<file path="config.mk">
export PLATFORM = ihp-sg13g2
export DESIGN_NAME = cpu_sequencer
export DESIGN_NICKNAME = d
export VERILOG_FILES = /design/src/rtl/cpu_pkg.sv /design/src/rtl/bus_watchdog.sv /design/src/rtl/cpu_sequencer.sv
export SDC_FILE = /design/constraint.sdc
export NUM_CORES = 1
export LEC_CHECK = 0
export BUFFER_PORTS_ARGS = -buffer_cell sg13g2_buf_4
export CORE_MARGIN = 20
export CORE_UTILIZATION = 52
export DETAILED_ROUTE_END_ITERATION = 7
export PLACE_DENSITY = 0.84
export SYNTH_ARGS = -nofsm -noshare
export SYNTH_HDL_FRONTEND = slang
export SYNTH_SLANG_ARGS = --single-unit
</file>
<file path="constraint.sdc">
create_clock -name clk -period 3.3 [get_ports clk]
set_input_delay 0.165 -clock clk [delete_from_list [all_inputs] [get_ports clk]]
set_output_delay 0.165 -clock clk [all_outputs]
set_load 0.05 [all_outputs]
</file>
<file path="src/rtl/cpu_pkg.sv">
// Shared definitions for the multi-cycle CPU sequencer.
package cpu_pkg;

    typedef enum logic [2:0] {
        ST_IDLE  = 3'd0,
        ST_IF    = 3'd1,
        ST_ID    = 3'd2,
        ST_EX    = 3'd3,
        ST_MEM   = 3'd4,
        ST_WB    = 3'd5,
        ST_HALT  = 3'd6,
        ST_FAULT = 3'd7
    } state_e;

    localparam logic [31:0] NOP_INSN = 32'h0000_0013;
    localparam int unsigned PC_STEP  = 4;

endpackage

</file>
<file path="src/rtl/bus_watchdog.sv">
// Wait-cycle counter for memory handshakes; flags when an ack is overdue.
module bus_watchdog #(
    parameter int unsigned TIMEOUT = 16
) (
    input  logic clk,
    input  logic rst,
    input  logic clear,
    input  logic waiting,
    output logic expired
);

    localparam int unsigned CW = $clog2(TIMEOUT + 1);

    logic [CW-1:0] cnt_q;
    logic [CW-1:0] cnt_d;

    // Count consecutive cycles spent waiting; cleared outside the wait states.
    always_comb begin
        cnt_d = cnt_q;
        if (clear) begin
            cnt_d = '0;
        end else if (waiting) begin
            cnt_d = cnt_q + CW'(1);
        end
    end

    // Counter register.
    always_ff @(posedge clk or posedge rst) begin
        if (rst) begin
            cnt_q <= '0;
        end else begin
            cnt_q <= cnt_d;
        end
    end

    // The TIMEOUT-th cycle without ack is the last one tolerated; an ack in it still wins.
    assign expired = waiting && (cnt_q == CW'(TIMEOUT - 1));

endmodule

</file>
<file path="src/rtl/cpu_sequencer.sv">
// Multi-cycle fetch/decode/execute/memory/writeback sequencer owning pc, ir and retire count.
module cpu_sequencer
    import cpu_pkg::*;
#(
    parameter int unsigned          XLEN     = 32,
    parameter logic [XLEN-1:0]      RESET_PC = '0,
    parameter int unsigned          TIMEOUT  = 16,
    parameter int unsigned          CNT_W    = 32
) (
    input  logic              clk,
    input  logic              rst,
    output logic              imem_req,
    output logic [XLEN-1:0]   imem_addr,
    input  logic              imem_ack,
    input  logic [31:0]       imem_rdata,
    output logic [31:0]       ir,
    input  logic              dec_reg_we,
    input  logic              dec_is_load,
    input  logic              dec_is_store,
    input  logic              dec_is_halt,
    input  logic [XLEN-1:0]   alu_result,
    input  logic              br_taken,
    output logic              dmem_req,
    output logic              dmem_we,
    output logic [XLEN-1:0]   dmem_addr,
    input  logic              dmem_ack,
    output logic              rf_we,
    output logic [XLEN-1:0]   pc,
    output logic              halted,
    output logic              bus_err,
    output logic [CNT_W-1:0]  retired
);

    state_e            state_q, state_d;
    logic [XLEN-1:0]   pc_q, pc_d;
    logic [31:0]       ir_q, ir_d;
    logic [XLEN-1:0]   daddr_q, daddr_d;
    logic [CNT_W-1:0]  ret_q, ret_d;
    logic              wd_clear, wd_waiting, wd_expired;

    bus_watchdog #(
        .TIMEOUT (TIMEOUT)
    ) u_watchdog (
        .clk     (clk),
        .rst     (rst),
        .clear   (wd_clear),
        .waiting (wd_waiting),
        .expired (wd_expired)
    );

    // State and datapath registers.
    always_ff @(posedge clk or posedge rst) begin
        if (rst) begin
            state_q <= ST_IDLE;
            pc_q    <= RESET_PC;
            ir_q    <= NOP_INSN;
            daddr_q <= '0;
            ret_q   <= '0;
        end else begin
            state_q <= state_d;
            pc_q    <= pc_d;
            ir_q    <= ir_d;
            daddr_q <= daddr_d;
            ret_q   <= ret_d;
        end
    end

    // Next-state selection; an ack takes priority over a coincident timeout.
    always_comb begin
        state_d = state_q;
        case (state_q)
            ST_IDLE:  state_d = ST_IF;
            ST_IF: begin
                if (imem_ack)        state_d = ST_ID;
                else if (wd_expired) state_d = ST_FAULT;
            end
            ST_ID:    state_d = dec_is_halt ? ST_HALT : ST_EX;
            ST_EX:    state_d = (dec_is_load || dec_is_store) ? ST_MEM : ST_WB;
            ST_MEM: begin
                if (dmem_ack)        state_d = ST_WB;
                else if (wd_expired) state_d = ST_FAULT;
            end
            ST_WB:    state_d = ST_IF;
            ST_HALT:  state_d = ST_HALT;
            ST_FAULT: state_d = ST_FAULT;
            default:  state_d = ST_IDLE;
        endcase
    end

    // Datapath updates: instruction latch, memory address, pc advance and retire count.
    always_comb begin
        pc_d    = pc_q;
        ir_d    = ir_q;
        daddr_d = daddr_q;
        ret_d   = ret_q;
        case (state_q)
            ST_IF: begin
                if (imem_ack) ir_d = imem_rdata;
            end
            ST_ID: begin
                if (dec_is_halt) ret_d = ret_q + CNT_W'(1);
            end
            ST_EX: begin
                daddr_d = alu_result;
            end
            ST_WB: begin
                pc_d  = br_taken ? {alu_result[XLEN-1:1], 1'b0} : pc_q + XLEN'(PC_STEP);
                ret_d = ret_q + CNT_W'(1);
            end
            default: ;
        endcase
    end

    // Outputs decoded from the registered state.
    always_comb begin
        imem_req   = (state_q == ST_IF);
        dmem_req   = (state_q == ST_MEM);
        dmem_we    = (state_q == ST_MEM) && dec_is_store;
        rf_we      = (state_q == ST_WB) && dec_reg_we;
        halted     = (state_q == ST_HALT);
        bus_err    = (state_q == ST_FAULT);
        wd_clear   = !((state_q == ST_IF) || (state_q == ST_MEM));
        wd_waiting = ((state_q == ST_IF) && !imem_ack) || ((state_q == ST_MEM) && !dmem_ack);
    end

    assign pc        = pc_q;
    assign imem_addr = pc_q;
    assign ir        = ir_q;
    assign dmem_addr = daddr_q;
    assign retired   = ret_q;

endmodule

</file>
# [Word level (Yosys, flattened, before mapping)]
# Cells that the tools add are included.
[word_totals] elab_cells=45 regBits=136 in_bits=73 output_inout_bits=166
[classes] addsub=3 n_eq_ne=10 reduce_logical=15 muxes=11
[ops] cell="2-to-1 mux 32 bit" count=2
[ops] cell="one-hot mux 32 bit (2 select lines)" count=1
[ops] cell="adder 32 x 1 -> 32 bit, second input constant" count=1
[ops] cell="adder 32 x 3 -> 32 bit, second input constant" count=1
[ops] cell="one-hot mux 3 bit (7 select lines)" count=1
[ops] cell="== test 3 bit, second input constant" count=4
[ops] cell="2-to-1 mux 3 bit" count=4
[ops] cell="2-to-1 mux 5 bit" count=2
[ops] cell="== test 3 x 2 -> 1 bit, second input constant" count=2
[ops] cell="adder 5 x 1 -> 5 bit, second input constant" count=1
[ops] cell="== test 5 x 4 -> 1 bit, second input constant" count=1
[ops] cell="logical AND 1 bit" count=5
[ops] cell="AND reduction 2 bit" count=2
[ops] cell="== test 3 x 1 -> 1 bit, second input constant" count=1
[ops] cell="logical NOT 3 bit" count=1
[ops] cell="logical OR 1 bit" count=3
[ops] cell="logical NOT 1 bit" count=2
[ops] cell="!= test 2 x 1 -> 1 bit, second input constant" count=1
[ops] cell="!= test 2 bit, second input constant" count=1
[ops] cell="nonzero test 2 bit" count=1
[ops] cell="OR reduction 2 bit" count=1
[ops] cell="2-to-1 mux 1 bit" count=1

# [Depth between registers and ports, before layout]
# Gate-level depths: netlist of the first run.
[depth] depth_word=7 ltp_mapped=9 depth_no_buf=5

# [Hierarchy]
# From an unflattened synthesis of the first run, not the netlist that was laid out.
[unflattened] cells_unflattened=624 area_unflattened_um2=11838.5
[modules_own_cells] mod="cpu_sequencer" area_per_inst_um2=11432.0 seq_area_each_um2=6368.5 n_inst=1 cells_each=602
[modules_own_cells] mod="bus_watchdog" area_per_inst_um2=406.4 seq_area_each_um2=244.9 n_inst=1 cells_each=22

# [Least setup slack after synthesis of the first run]
# No wires, ideal clock.
[synth_path] kind="register to register" from="register pc_q[13], in the netlist imem_addr[13]" to="register pc_q[31], in the netlist imem_addr[31]" setup_time_ns=0.139 t_required_ns=3.161 n_path_buf=1 synth_period_minus_slack_ns=1.506 arrival_ns=1.367 path_slack_ns=1.794 path_stages_with_launch=7 cell_sequence="dfrbpq_1 nand4_1 or3_2 buf_2 nor4_1 mux2_1 a221oi_1"
[synth_between] elab_chain_len=2
[synth_lines] element="start: declaration" line="cpu_sequencer.sv:35" source="logic [XLEN-1:0] pc_q, pc_d;"
[synth_lines] element="start signal: assignment" line="cpu_sequencer.sv:61" source="pc_q <= pc_d;"
[synth_lines] element="adder 32 x 3 -> 32 bit" line="cpu_sequencer.sv:107" source="pc_d = br_taken ? {alu_result[XLEN-1:1], 1'b0} : pc_q + XLEN'(PC_STEP);"
[synth_lines] element="2-to-1 mux 32 bit" line="cpu_sequencer.sv:107"
# No other way between the ends.
# A chain may end at the register's enable or synchronous reset.

# [Final worst setup path of the first run]
[layout_path] from="register state_q[0]" to="register ir_q[11], in the netlist ir[11]"
[layout_between] elab_chain_len=2
[layout_lines] element="start: declaration" line="cpu_sequencer.sv:34" source="state_e state_q, state_d;"
[layout_lines] element="start signal: assignment" line="cpu_sequencer.sv:60" source="state_q <= state_d;"
[layout_lines] element="== test 3 x 1 -> 1 bit" line="cpu_sequencer.sv:96" source="case (state_q)"
[layout_lines] element="AND reduction 2 bit (no line)"
[layout_lines] element="end signal: assignment" line="cpu_sequencer.sv:62" source="ir_q <= ir_d;"
[layout_lines] element="end: declaration" line="cpu_sequencer.sv:36" source="logic [31:0] ir_q, ir_d;"
# No other way between the ends.

==> metrics.txt, run 1 <==
run status finished with violations; failing checks fanout limit; critical path class reg2reg; Seq/Total Area, Yosys 55.91%; via count of the first global-routing pass 6,154; post-synthesis register bit count 135; largest clock skew in the final design 0.008507 ns; Setup TNS Final 0 ns; period utilization 54.50%; Power Dens Cells 508.6 mW/mm²; Unique masters post-synth 36; Starting Density 53.41%; maximum number of pins on one net before global-route repair 17; Post-Syn Instances 625; global-route total usage across every layer 11.69%; wire length of the first global-routing pass 48.15 mm; CTS hold repair buffers 50; final wirelength 32.61 mm; Gates resized, CTS repair 0; Sw Pwr 0.003119 W; relative contribution of sequential cells to total power 38.8%; area of the mapped netlist 0.01183 mm²; clk root buf sg13g2_buf_8; CTS tree done; average detailed-routed wire length per instance 34.01 µm; required time of the critical path 3.54 ns; Port Buffer Count 236; largest buffer count on any clock path 3; number of failing setup endpoints in the final timing report 0; max-fanout violation count 1; Max Fclk 0.5560 GHz; Iteration-0 DRC Markers 426; Final ANT Viol Nets 0; insertion delay of the later-clocked pin in the worst-skew pair 0.36 ns; number of instances on the worst hold path 2; Final Max Slew Viols 0; leakage power of the design 491.9 nW; detailed-routing iteration count for the pre-antenna-repair pass 4; die area 0.03642 mm²; clock input transition at the sequential cells of the worst setup and hold paths 0.03 ns; post-synthesis average cell area 18.93 µm²; worst-case setup slack after placement 1.586 ns; number of maximum-capacitance violations 0; switching power as a share of total power 34.92%; Final Power 0.008931 W; number of buffers inserted to repair setup after CTS 0; Critical Path Fanout Max 8; chip height 190.8 µm; capturing element type of the critical path flop; least setup slack across all paths after layout 1.501 ns; number of DRC violations after detailed routing 0; clock buffers created by TritonCTS 49; final hold violation count 0; internal power 0.005811 W; fin nets 1,027; # diodes 0; TritonCTS Sinks 135; slew at the pin closest to its max-slew limit 0.4106 ns; Peak supply drop 0.006298 V; worst min-delay path class in2reg; combinational group share of total power 38.1%; fraction of final layout cells with drive strength greater than 1 30.76%; number of standard-cell rows in the floorplan 39; Well Taps 0; kind of start point of the critical path flop; Layout area overhead 48.44%; final critical-path required period 1.799 ns; # H-tree levels 5; number of antenna violations at the first check in global routing 0; Die X-Extent 190.8 µm; worst hold slack 0.01803 ns; vias 6,058; Arr. time, crit path 2.04 ns; total number of yosys warnings 1; final core utilization 79.28%; Clk network pwr share 23.1%; global route overflow 0; worst relative slew slack 83.63%; RSZ-0062 raised after global routing false; detailed-placement wirelength estimate 22.31 mm; total I/O pin count 239; FILL cells 715; Placeable Area 0.02215 mm²; Final GP Congestion 0.6251; count of cells along the worst register-to-register path 8; vias per cell 6.317
-- power groups by stage --
stage          Combinational [W]  Clock, W  Sequential (W)
2_1_floorplan            0.00125         0         0.00428
3_3_place_gp             0.00327         0         0.00343
3_5_place_dp             0.00333         0         0.00344
4_1_cts                  0.00338   0.00206         0.00345
5_1_grt                  0.00355   0.00216         0.00353
6_report                 0.00340   0.00206         0.00347
-- per-stage QoR --
stage | cells | cell area (µm²)
6_report | 959 | 17560
5_1_grt | 959 | 17560
4_1_cts | 953 | 17460
3_5_place_dp | 847 | 15100
3_3_place_gp | 847 | 15100
2_1_floorplan | 626 | 11840
-- area by class of cell --
class                           count  area [µm²]  share of cell area (%)
Clock inverter                      7       38.10                  0.2170
Timing Repair Buffer              349        4754                   27.07
Sequential cell                   135        6613                   37.66
Tie cell                            2       14.52                 0.08266
Multi-Input combinational cell    391        4492                   25.58
Inverter                           26       143.3                  0.8163
Clock buffer                       49        1504                   8.566
-- flip-flops by register name (all words and copies together), names as in the netlist --
signal / count
dmem_addr: 32
imem_addr: 31
ir: 32
retired: 32
state_q: 3
u_watchdog.cnt_q: 5
-- logic make-up (layout without fill, tap and decap cells) --
family                 count (synthesis)  in the layout  share of synthesized area [%]
flip-flops                           135            135                          55.91
other                                  1              2                        0.06135
multiplexers                          63             63                          9.663
XOR/XNOR                              34             34                          4.172
AND/OR/NAND/NOR                      201            201                          16.43
AO/OA/AOI/OAI                         93             93                          7.711
buffers and inverters                 98            431                          6.059
-- worst paths after layout --
path	start	end	slack, ns
worst max-delay path	state_q[0]$_DFF_PP0_	ir[11]$_DFFE_PP0P_	1.50
worst min-delay path	imem_rdata[11]	ir[11]$_DFFE_PP0P_	0.02
worst max register to register	state_q[0]$_DFF_PP0_	ir[11]$_DFFE_PP0P_	1.50
worst min register to register	retired[31]$_DFFE_PP0P_	retired[31]$_DFFE_PP0P_	0.28
max in group asynchronous	rst	dmem_addr[6]$_DFFE_PP0P_	2.21
min in group asynchronous	rst	ir[23]$_DFFE_PP0P_	0.34
-- critical path: stages, from the launching register on --
cell and delay [ns]:
sg13g2_dfrbpq_1 0.19, sg13g2_buf_1 0.15, sg13g2_nor2b_2 0.16, sg13g2_and2_1 0.16
sg13g2_and2_1 0.17, sg13g2_buf_1 0.22, sg13g2_buf_1 0.20, sg13g2_buf_1 0.21
sg13g2_mux2_1 0.21
-- layout by cell type, fill, tap and decap left out --
cell type             instances
sg13g2_a21o_1                 7
sg13g2_a21oi_1               31
sg13g2_a221oi_1               4
sg13g2_a22oi_1               12
sg13g2_and2_1                11
sg13g2_and3_1                 6
sg13g2_and4_1                 5
sg13g2_buf_1                 57
sg13g2_buf_16                16
sg13g2_buf_4                236
sg13g2_buf_8                 33
sg13g2_dfrbpq_1             135
sg13g2_dlygate4sd3_1         56
sg13g2_inv_1                 32
sg13g2_inv_2                  1
sg13g2_mux2_1                63
sg13g2_nand2_1               27
sg13g2_nand2b_1              14
sg13g2_nand3_1               21
sg13g2_nand3b_1               1
sg13g2_nand4_1               21
sg13g2_nor2_1                32
sg13g2_nor2_2                 2
sg13g2_nor2b_1                3
sg13g2_nor2b_2                1
sg13g2_nor3_1                26
sg13g2_nor3_2                 2
sg13g2_nor4_1                 8
sg13g2_nor4_2                 3
sg13g2_o21ai_1               39
sg13g2_or2_1                  4
sg13g2_or3_1                  8
sg13g2_or3_2                  1
sg13g2_or4_1                  5
sg13g2_tielo                  2
sg13g2_xnor2_1               21
sg13g2_xor2_1                13
-- per-layer routing --
layer / part of all wire (%) / wire length, µm / vias up / global-route usage, %
Metal1: - / - / 2927 / -
Metal2: 52 / 16810 / 2895 / 30.05
Metal3: 44 / 14480 / 234 / 17.80
Metal4: 4.0 / 1319 / 2 / 0.3946
Metal5: 0.0031 / 1 / - / 0
-- synthesized netlist by cell type (all sizes together) --
| master | count | area share, % |
|---|---|---|
| a21o | 7 | 0.75 |
| a21oi | 31 | 2.4 |
| a221oi | 4 | 0.49 |
| a22oi | 12 | 1.1 |
| and2 | 11 | 0.84 |
| and3 | 6 | 0.64 |
| and4 | 5 | 0.61 |
| buf | 72 | 4.8 |
| dfrbpq | 135 | 56 |
| inv | 26 | 1.2 |
| mux2 | 63 | 9.7 |
| nand2 | 27 | 1.7 |
| nand2b | 14 | 1.1 |
| nand3 | 21 | 1.6 |
| nand3b | 1 | 0.11 |
| nand4 | 21 | 1.9 |
| nor2 | 34 | 2.1 |
| nor2b | 4 | 0.34 |
| nor3 | 28 | 2.3 |
| nor4 | 11 | 1.3 |
| o21ai | 39 | 3.0 |
| or2 | 4 | 0.31 |
| or3 | 9 | 0.98 |
| or4 | 5 | 0.61 |
| tielo | 1 | 0.061 |
| xnor2 | 21 | 2.6 |
| xor2 | 13 | 1.6 |
No activity file was read; power rests on OpenSTA's default activity.
==> run 2, diff against run 1 <==
==> constraint.sdc (replaced) <==
create_clock -name clk -period 1.7 [get_ports clk]
set_input_delay 0.085 -clock clk [delete_from_list [all_inputs] [get_ports clk]]
set_output_delay 0.085 -clock clk [all_outputs]
set_load 0.05 [all_outputs]
==> run 2 against run 1 <==
Effect of this change: the flow still finishes with violations (fanout limit); core utilization is 1.6 points higher; global-route usage up 1.1 points; wire length grew 8.2%; die area unchanged; register-to-register slack got worse by 1.4 ns; maximum frequency is 15% higher; clock skew up 0.0043 ns; via count increased by 5.2%; setup slack lost 1.4 ns; combinational power rose by 100%; largest cell class unchanged; highest routed layer unchanged.
==> metrics.txt, run 2 (synthesis gave the netlist of run 1 again) <==
critical path class reg2reg; die area 0.03642 mm² (unchanged); switching power as a share of total power 35.49% (+0.56 points); failing checks fanout limit; combinational group share of total power 38.6% (+0.5 points); design area 0.01791 mm² (+2.0%); insertion delay of the later-clocked pin in the worst-skew pair 0.37 ns (about the same); largest clock skew in the final design 0.01282 ns (+0.004315 ns); commonest cells after routing, fill and taps aside sg13g2_buf_4, sg13g2_dfrbpq_1, sg13g2_dlygate4sd3_1; RSZ-0062 raised after global routing false; Critical Path, Cell by Cell nand4_1 > or4_1 > or3_1 > nor4_1 > xor2_1; clk root buf sg13g2_buf_8; Clk network pwr share 23.0% (about the same); chip height 190.8 µm (unchanged); vias per cell 6.459 (+2.2%); standard cell area after detailed placement 0.01521 mm² (+0.73%); Placeable Area 0.02215 mm² (unchanged); maximum number of pins on one net before global-route repair 17 (unchanged); global-route total usage across every layer 12.79% (+1.1 points); worst-case setup slack after placement 0.08559 ns (-1.500 ns); Die X-Extent 190.8 µm (unchanged); leakage power of the design 476.4 nW (-3.1%); Layout area overhead 51.40%; final critical-path required period 1.565 ns (-0.2340 ns); worst hold slack 0.02164 ns (+0.003616 ns); run status finished with violations; wire length of the first global-routing pass 52.04 mm (+8.1%); final wirelength 35.29 mm (+8.2%); Power Dens Cells 983.1 mW/mm² (+93%); Slowest cell on crit path sg13g2_nor4_1; # H-tree levels 5 (unchanged); number of standard-cell rows in the floorplan 39 (unchanged); average detailed-routed wire length per instance 35.75 µm (+5.1%); Sw Pwr 0.006249 W (+100%); number of maximum-capacitance violations 0 (unchanged); number of antenna violations at the first check in global routing 0 (unchanged); Iteration-0 DRC Markers 444 (+4.2%); # diodes 0 (unchanged); count of non-filler cells in the finished layout 987 (+2.9%); clock input transition at the sequential cells of the worst setup and hold paths 0.03 ns (about the same); relative contribution of sequential cells to total power 38.4% (-0.4 points); detailed-placement wirelength estimate 22.91 mm (+2.7%); Port Buffer Count 236 (unchanged); max-fanout violation count 1 (unchanged); detailed-routing iteration count for the pre-antenna-repair pass 5 (+1); internal power 0.01136 W (+95%); Well Taps 0 (unchanged); worst relative slew slack 85.85% (+2.2 points); Peak supply drop 0.01450 V (+130%); period utilization 92.03% (+38 points); Final Max Slew Viols 0 (unchanged); required time of the critical path 1.92 ns (-1.62 ns); Critical Path Fanout Max 7 (-1); TritonCTS Sinks 135 (unchanged); total I/O pin count 239 (unchanged); fin nets 1,055 (+2.7%); fraction of final layout cells with drive strength greater than 1 30.80% (+0.039 points); number of DRC violations after detailed routing 0 (unchanged); vias 6,375 (+5.2%); Final GP Congestion 0.6372 (+1.9%); Starting Density 53.41% (unchanged); final hold violation count 0 (unchanged); number of cells after detailed placement 857 (+1.2%); capturing element type of the critical path flop; Final ANT Viol Nets 0 (unchanged); largest buffer count on any clock path 3 (unchanged); worst min-delay path class in2reg; Gates resized, CTS repair 0 (unchanged); kind of start point of the critical path flop; least setup slack across all paths after layout 0.1355 ns (-1.366 ns); Setup TNS Final 0 ns (unchanged); clock buffers created by TritonCTS 49 (unchanged); via count of the first global-routing pass 6,483 (+5.3%); number of failing setup endpoints in the final timing report 0 (unchanged); most common cell after layout, fill and taps aside sg13g2_buf_4; register-to-register path setup slack 0.14 ns (-1.37 ns); Crit path largest cell delay 0.28 ns (+0.06 ns); Max Fclk 0.6392 GHz (+15%); slew at the pin closest to its max-slew limit 0.3548 ns (-0.05572 ns); CTS tree done; global route overflow 0 (unchanged); Arr. time, crit path 1.79 ns (-0.25 ns)
run 2: cell count changes in the layout (fill, tap and decap cells not counted), sizes merged:
cell         change
buf             +17
dlygate4sd3     +11
run 2: layout make-up:
class                      instances  area [µm²]
multi-input combinational        391        4492
fill                             700        4238
sequential                       135        6613
clock buffer                      49        1504
timing repair buffer             377        5102
clock inverter                     7       38.10
tie                                2       14.52
inverter                          26       145.2
run 2: worst paths after layout:
kind	start	endpoint	depth (start not counted)
worst max-delay path	retired[9]$_DFFE_PP0P_	retired[30]$_DFFE_PP0P_	5
worst min-delay path	imem_ack	u_watchdog.cnt_q[0]$_DFFE_PP0P_	4
worst max register to register	retired[9]$_DFFE_PP0P_	retired[30]$_DFFE_PP0P_	5
worst min register to register	retired[31]$_DFFE_PP0P_	retired[31]$_DFFE_PP0P_	1
max in group asynchronous	rst	dmem_addr[15]$_DFFE_PP0P_	5
min in group asynchronous	rst	ir[8]$_DFFE_PP0P_	3
run 2: timing repair:
| action | 4_1_cts | 5_1_grt |
|---|---|---|
| endpoints found under the setup margin | 0 | 4 |
| endpoints found under the hold margin | 92 | 0 |
| hold buffers | 67 | 0 |
| setup buffers | 0 | 7 |
run 2: per-layer routing:
metal	wire (µm)	GRT usage, %	share of wire (%)	vias to the layer above
Metal1	-	-	-	2984
Metal3	15250	18.82	43	324
Metal4	1749	0.4192	5.0	2
Metal2	18280	33.71	52	3065
Metal5	5	0	0.014	-
run 2: through the flow:
stage / total power, W / util [%]
final: 0.01761 / 80.86
after global routing: 0.01818 / 80.86
after CTS: 0.01736 / 80.59
after detailed placement: 0.01323 / 68.69
after global placement: 0.01308 / 68.69
after floorplan: 0.01071 / -
run 2: power by group through the flow:
stage | clock network, W | registers, W | logic [W]
global placement | 0 | 0.00664 | 0.00645
floorplan | 0 | 0.00829 | 0.00242
global route | 0.00421 | 0.00687 | 0.00710
finish | 0.00405 | 0.00676 | 0.00679
detailed placement | 0 | 0.00669 | 0.00654
CTS | 0.00399 | 0.00669 | 0.00668
run 2: worst max-delay path, delay by kind of cell (launching register included):
family / cells / cell delay [ns]
xor+xnor: 1 / 0.18
simple gates: 4 / 0.99
flops: 1 / 0.24
==> run 3, diff against run 2 <==
--- a/config.mk
+++ b/config.mk
@@ -6,10 +6,12 @@
 export NUM_CORES = 1
 export LEC_CHECK = 0
 export BUFFER_PORTS_ARGS = -buffer_cell sg13g2_buf_4
+export CELL_PAD_IN_SITES_DETAIL_PLACEMENT = 0
+export CELL_PAD_IN_SITES_GLOBAL_PLACEMENT = 2
 export CORE_MARGIN = 20
-export CORE_UTILIZATION = 52
+export CORE_UTILIZATION = 34
 export DETAILED_ROUTE_END_ITERATION = 7
-export PLACE_DENSITY = 0.84
+export PLACE_DENSITY = 0.83
 export SYNTH_ARGS = -nofsm -noshare
 export SYNTH_HDL_FRONTEND = slang
 export SYNTH_SLANG_ARGS = --single-unit
==> constraint.sdc (replaced) <==
create_clock -name clk -period 1.69 [get_ports clk]
set_input_delay 0.0845 -clock clk [delete_from_list [all_inputs] [get_ports clk]]
set_output_delay 0.0845 -clock clk [all_outputs]
set_load 0.05 [all_outputs]
==> run 3 against run 2 <==
Effect of this change: the flow still finishes with violations (fanout limit); non-clock buffer count grew 3; combinational power fell by 1%; setup slack gained 0.012 ns; total power shrank 1.2%; register-to-register slack barely moved; die area up 41%; maximum frequency grew 1.4%; critical path depth increased by 2; via count fell by 9.0%.
==> metrics.txt, run 3 (synthesis gave the netlist of run 1 again) <==
Clk network pwr share 22.9% (about the same); clock input transition at the sequential cells of the worst setup and hold paths 0.03 ns (about the same); Final ANT Viol Nets 0 (unchanged); combinational group share of total power 38.5% (about the same); Bufs and invs on worst path 4 (+4); # diodes 0 (unchanged); global-route total usage across every layer 7.886% (-4.9 points); Sw Pwr 0.005934 W (-5.0%); global route overflow 0 (unchanged); Setup TNS Final 0 ns (unchanged); Critical Path Fanout Max 5 (-2); Die X-Extent 226.5 µm (+19%); capturing element type of the critical path flop; commonest cells after routing, fill and taps aside sg13g2_buf_4, sg13g2_dfrbpq_1, sg13g2_dlygate4sd3_1; detailed-routing iteration count for the pre-antenna-repair pass 4 (-1); period utilization 91.28% (-0.75 points); vias per cell 5.860 (-9.3%); die area 0.05132 mm² (+41%); Max Fclk 0.6482 GHz (+1.4%); average detailed-routed wire length per instance 31.23 µm (-13%); Metal2 Routed Length 15.79 mm (-14%); insertion delay of the later-clocked pin in the worst-skew pair 0.37 ns (about the same); Well Taps 0 (unchanged); number of DRC violations after detailed routing 0 (unchanged); fin nets 1,058 (+0.28%); relative contribution of sequential cells to total power 38.6% (+0.2 points); FILL cells 1,789 (+160%); internal power 0.01145 W (+0.84%); Starting Density 35.01% (-18 points); CTS tree done; via count of the first global-routing pass 6,203 (-4.3%); Peak supply drop 0.01220 V (-16%); total I/O pin count 239 (unchanged); Arr. time, crit path 1.78 ns (about the same); critical path class reg2reg; Layout area overhead 51.90%; routed wl Metal4 450 µm (-74%); slew at the pin closest to its max-slew limit 0.3299 ns (-0.02492 ns); number of maximum-capacitance violations 0 (unchanged); maximum number of pins on one net before global-route repair 17 (unchanged); final hold violation count 0 (unchanged); final wirelength 30.92 mm (-12%); Crit path largest cell delay 0.40 ns (+0.12 ns); number of failing setup endpoints in the final timing report 0 (unchanged); required time of the critical path 1.93 ns (about the same); uppermost layer routed Metal4; Power Dens Cells 967.7 mW/mm² (-1.6%); clk root buf sg13g2_buf_8; most common cell after layout, fill and taps aside sg13g2_buf_4; wire length of the first global-routing pass 46.16 mm (-11%); Metal3 routed WL 14.68 mm (-3.8%); # H-tree levels 5 (unchanged); Port Buffer Count 236 (unchanged); largest clock skew in the final design 0.007664 ns (-0.005157 ns); gate family responsible for the most delay along the worst path buffers and inverters; max-fanout violation count 1 (unchanged); run status finished with violations; number of standard-cell rows in the floorplan 48 (+23%); leakage power of the design 1168 nW (+150%); fraction of final layout cells with drive strength greater than 1 30.81% (about the same); failing checks fanout limit; number of antenna violations at the first check in global routing 0 (unchanged); final critical-path required period 1.543 ns (-0.02183 ns); largest buffer count on any clock path 3 (unchanged); detailed-placement wirelength estimate 23.94 mm (+4.5%); worst min-delay path class in2reg; chip height 226.5 µm (+19%); worst relative slew slack 86.84% (+0.99 points); Final Max Slew Viols 0 (unchanged); vias 5,801 (-9.0%); Critical Path, Cell by Cell buf_1 > inv_1 > nor3_1 > dlygate4sd3_1 > nor3_1 > dlygate4sd3_1 > a21oi_1; Final Power 0.01739 W (-1.2%); Iteration-0 DRC Markers 241 (-46%); switching power as a share of total power 34.12% (-1.4 points); kind of start point of the critical path flop; number of buffers inserted to repair setup after CTS 0 (unchanged); RSZ-0062 raised after global routing false; Final GP Congestion 0.5875 (-7.8%); Placeable Area 0.03379 mm² (+53%); Slowest cell on crit path sg13g2_dlygate4sd3_1; clock buffers created by TritonCTS 49 (unchanged); TritonCTS Sinks 135 (unchanged)
-- run 3: cell types whose count changed in the layout (fill, tap and decap cells not counted), sizes merged --
| cell | change |
|---|---|
| buf | -1 |
| dlygate4sd3 | +4 |
-- run 3: worst min-delay path, stage by stage --
cell and delay (ns):
sg13g2_buf_4 0.06, sg13g2_buf_1 0.13, sg13g2_nor2_1 0.08, sg13g2_a221oi_1 0.08
-- run 3: cell type report --
type | count | area [µm²] | share of cell area [%]
clock inverters | 7 | 38.10 | 0.2120
flip-flops and latches | 135 | 6613 | 36.80
repair buffers | 380 | 5160 | 28.72
clock buffers | 49 | 1504 | 8.370
multi-input cells | 391 | 4494 | 25.01
tie cells | 2 | 14.52 | 0.08078
inverters | 26 | 145.2 | 0.8078
-- run 3: power groups by stage --
stage,Combinational [W],Sequential (W),Clock [W]
2_1_floorplan,0.00243,0.00834,0
3_3_place_gp,0.00656,0.00669,0
3_5_place_dp,0.00660,0.00675,0
4_1_cts,0.00675,0.00673,0.00403
5_1_grt,0.00705,0.00685,0.00419
6_report,0.00670,0.00671,0.00398
-- run 3: what timing repair did --
item                                    in CTS  in global routing
hold buffers                                71                  0
gates resized for setup                      0                  1
hold endpoints to repair                    95                  0
endpoints found under the setup margin       0                  1
-- run 3: metrics by stage --
step | instance area, µm² | hold WS [ns] | utilization (%) | cells | worst slack [ns]
global route | 17970 | 0.1057 | 53.18 | 990 | 0.04094
CTS | 17970 | 0.07943 | 53.17 | 990 | 0.04825
global placement | 15270 | 0.2296 | 45.18 | 863 | 0.2890
finish | 17970 | 0.1035 | 53.18 | 990 | 0.1473
detailed placement | 15270 | 0.2317 | 45.18 | 863 | 0.2499
floorplan | 11840 | 0.1566 | - | 626 | 0.1838
-- run 3: metal layers --
metal	GRT usage (%)	vias up
Metal1	-	2988
Metal2	19.19	2719
Metal3	13.01	94
Metal4	0	0
Metal5	0	-
-- run 3: worst paths after layout --
kind,from,to,slack [ns],cells after the start
min,br_taken,imem_addr[29]$_DFFE_PP0P_,0.10,4
min in group asynchronous,rst,ir[23]$_DFFE_PP0P_,0.13,3
max,state_q[1]$_DFF_PP0_,state_q[0]$_DFF_PP0_,0.15,7
max in group asynchronous,rst,dmem_addr[26]$_DFFE_PP0P_,1.15,4
min reg2reg,retired[31]$_DFFE_PP0P_,retired[31]$_DFFE_PP0P_,0.28,1
max reg2reg,state_q[1]$_DFF_PP0_,state_q[0]$_DFF_PP0_,0.15,7
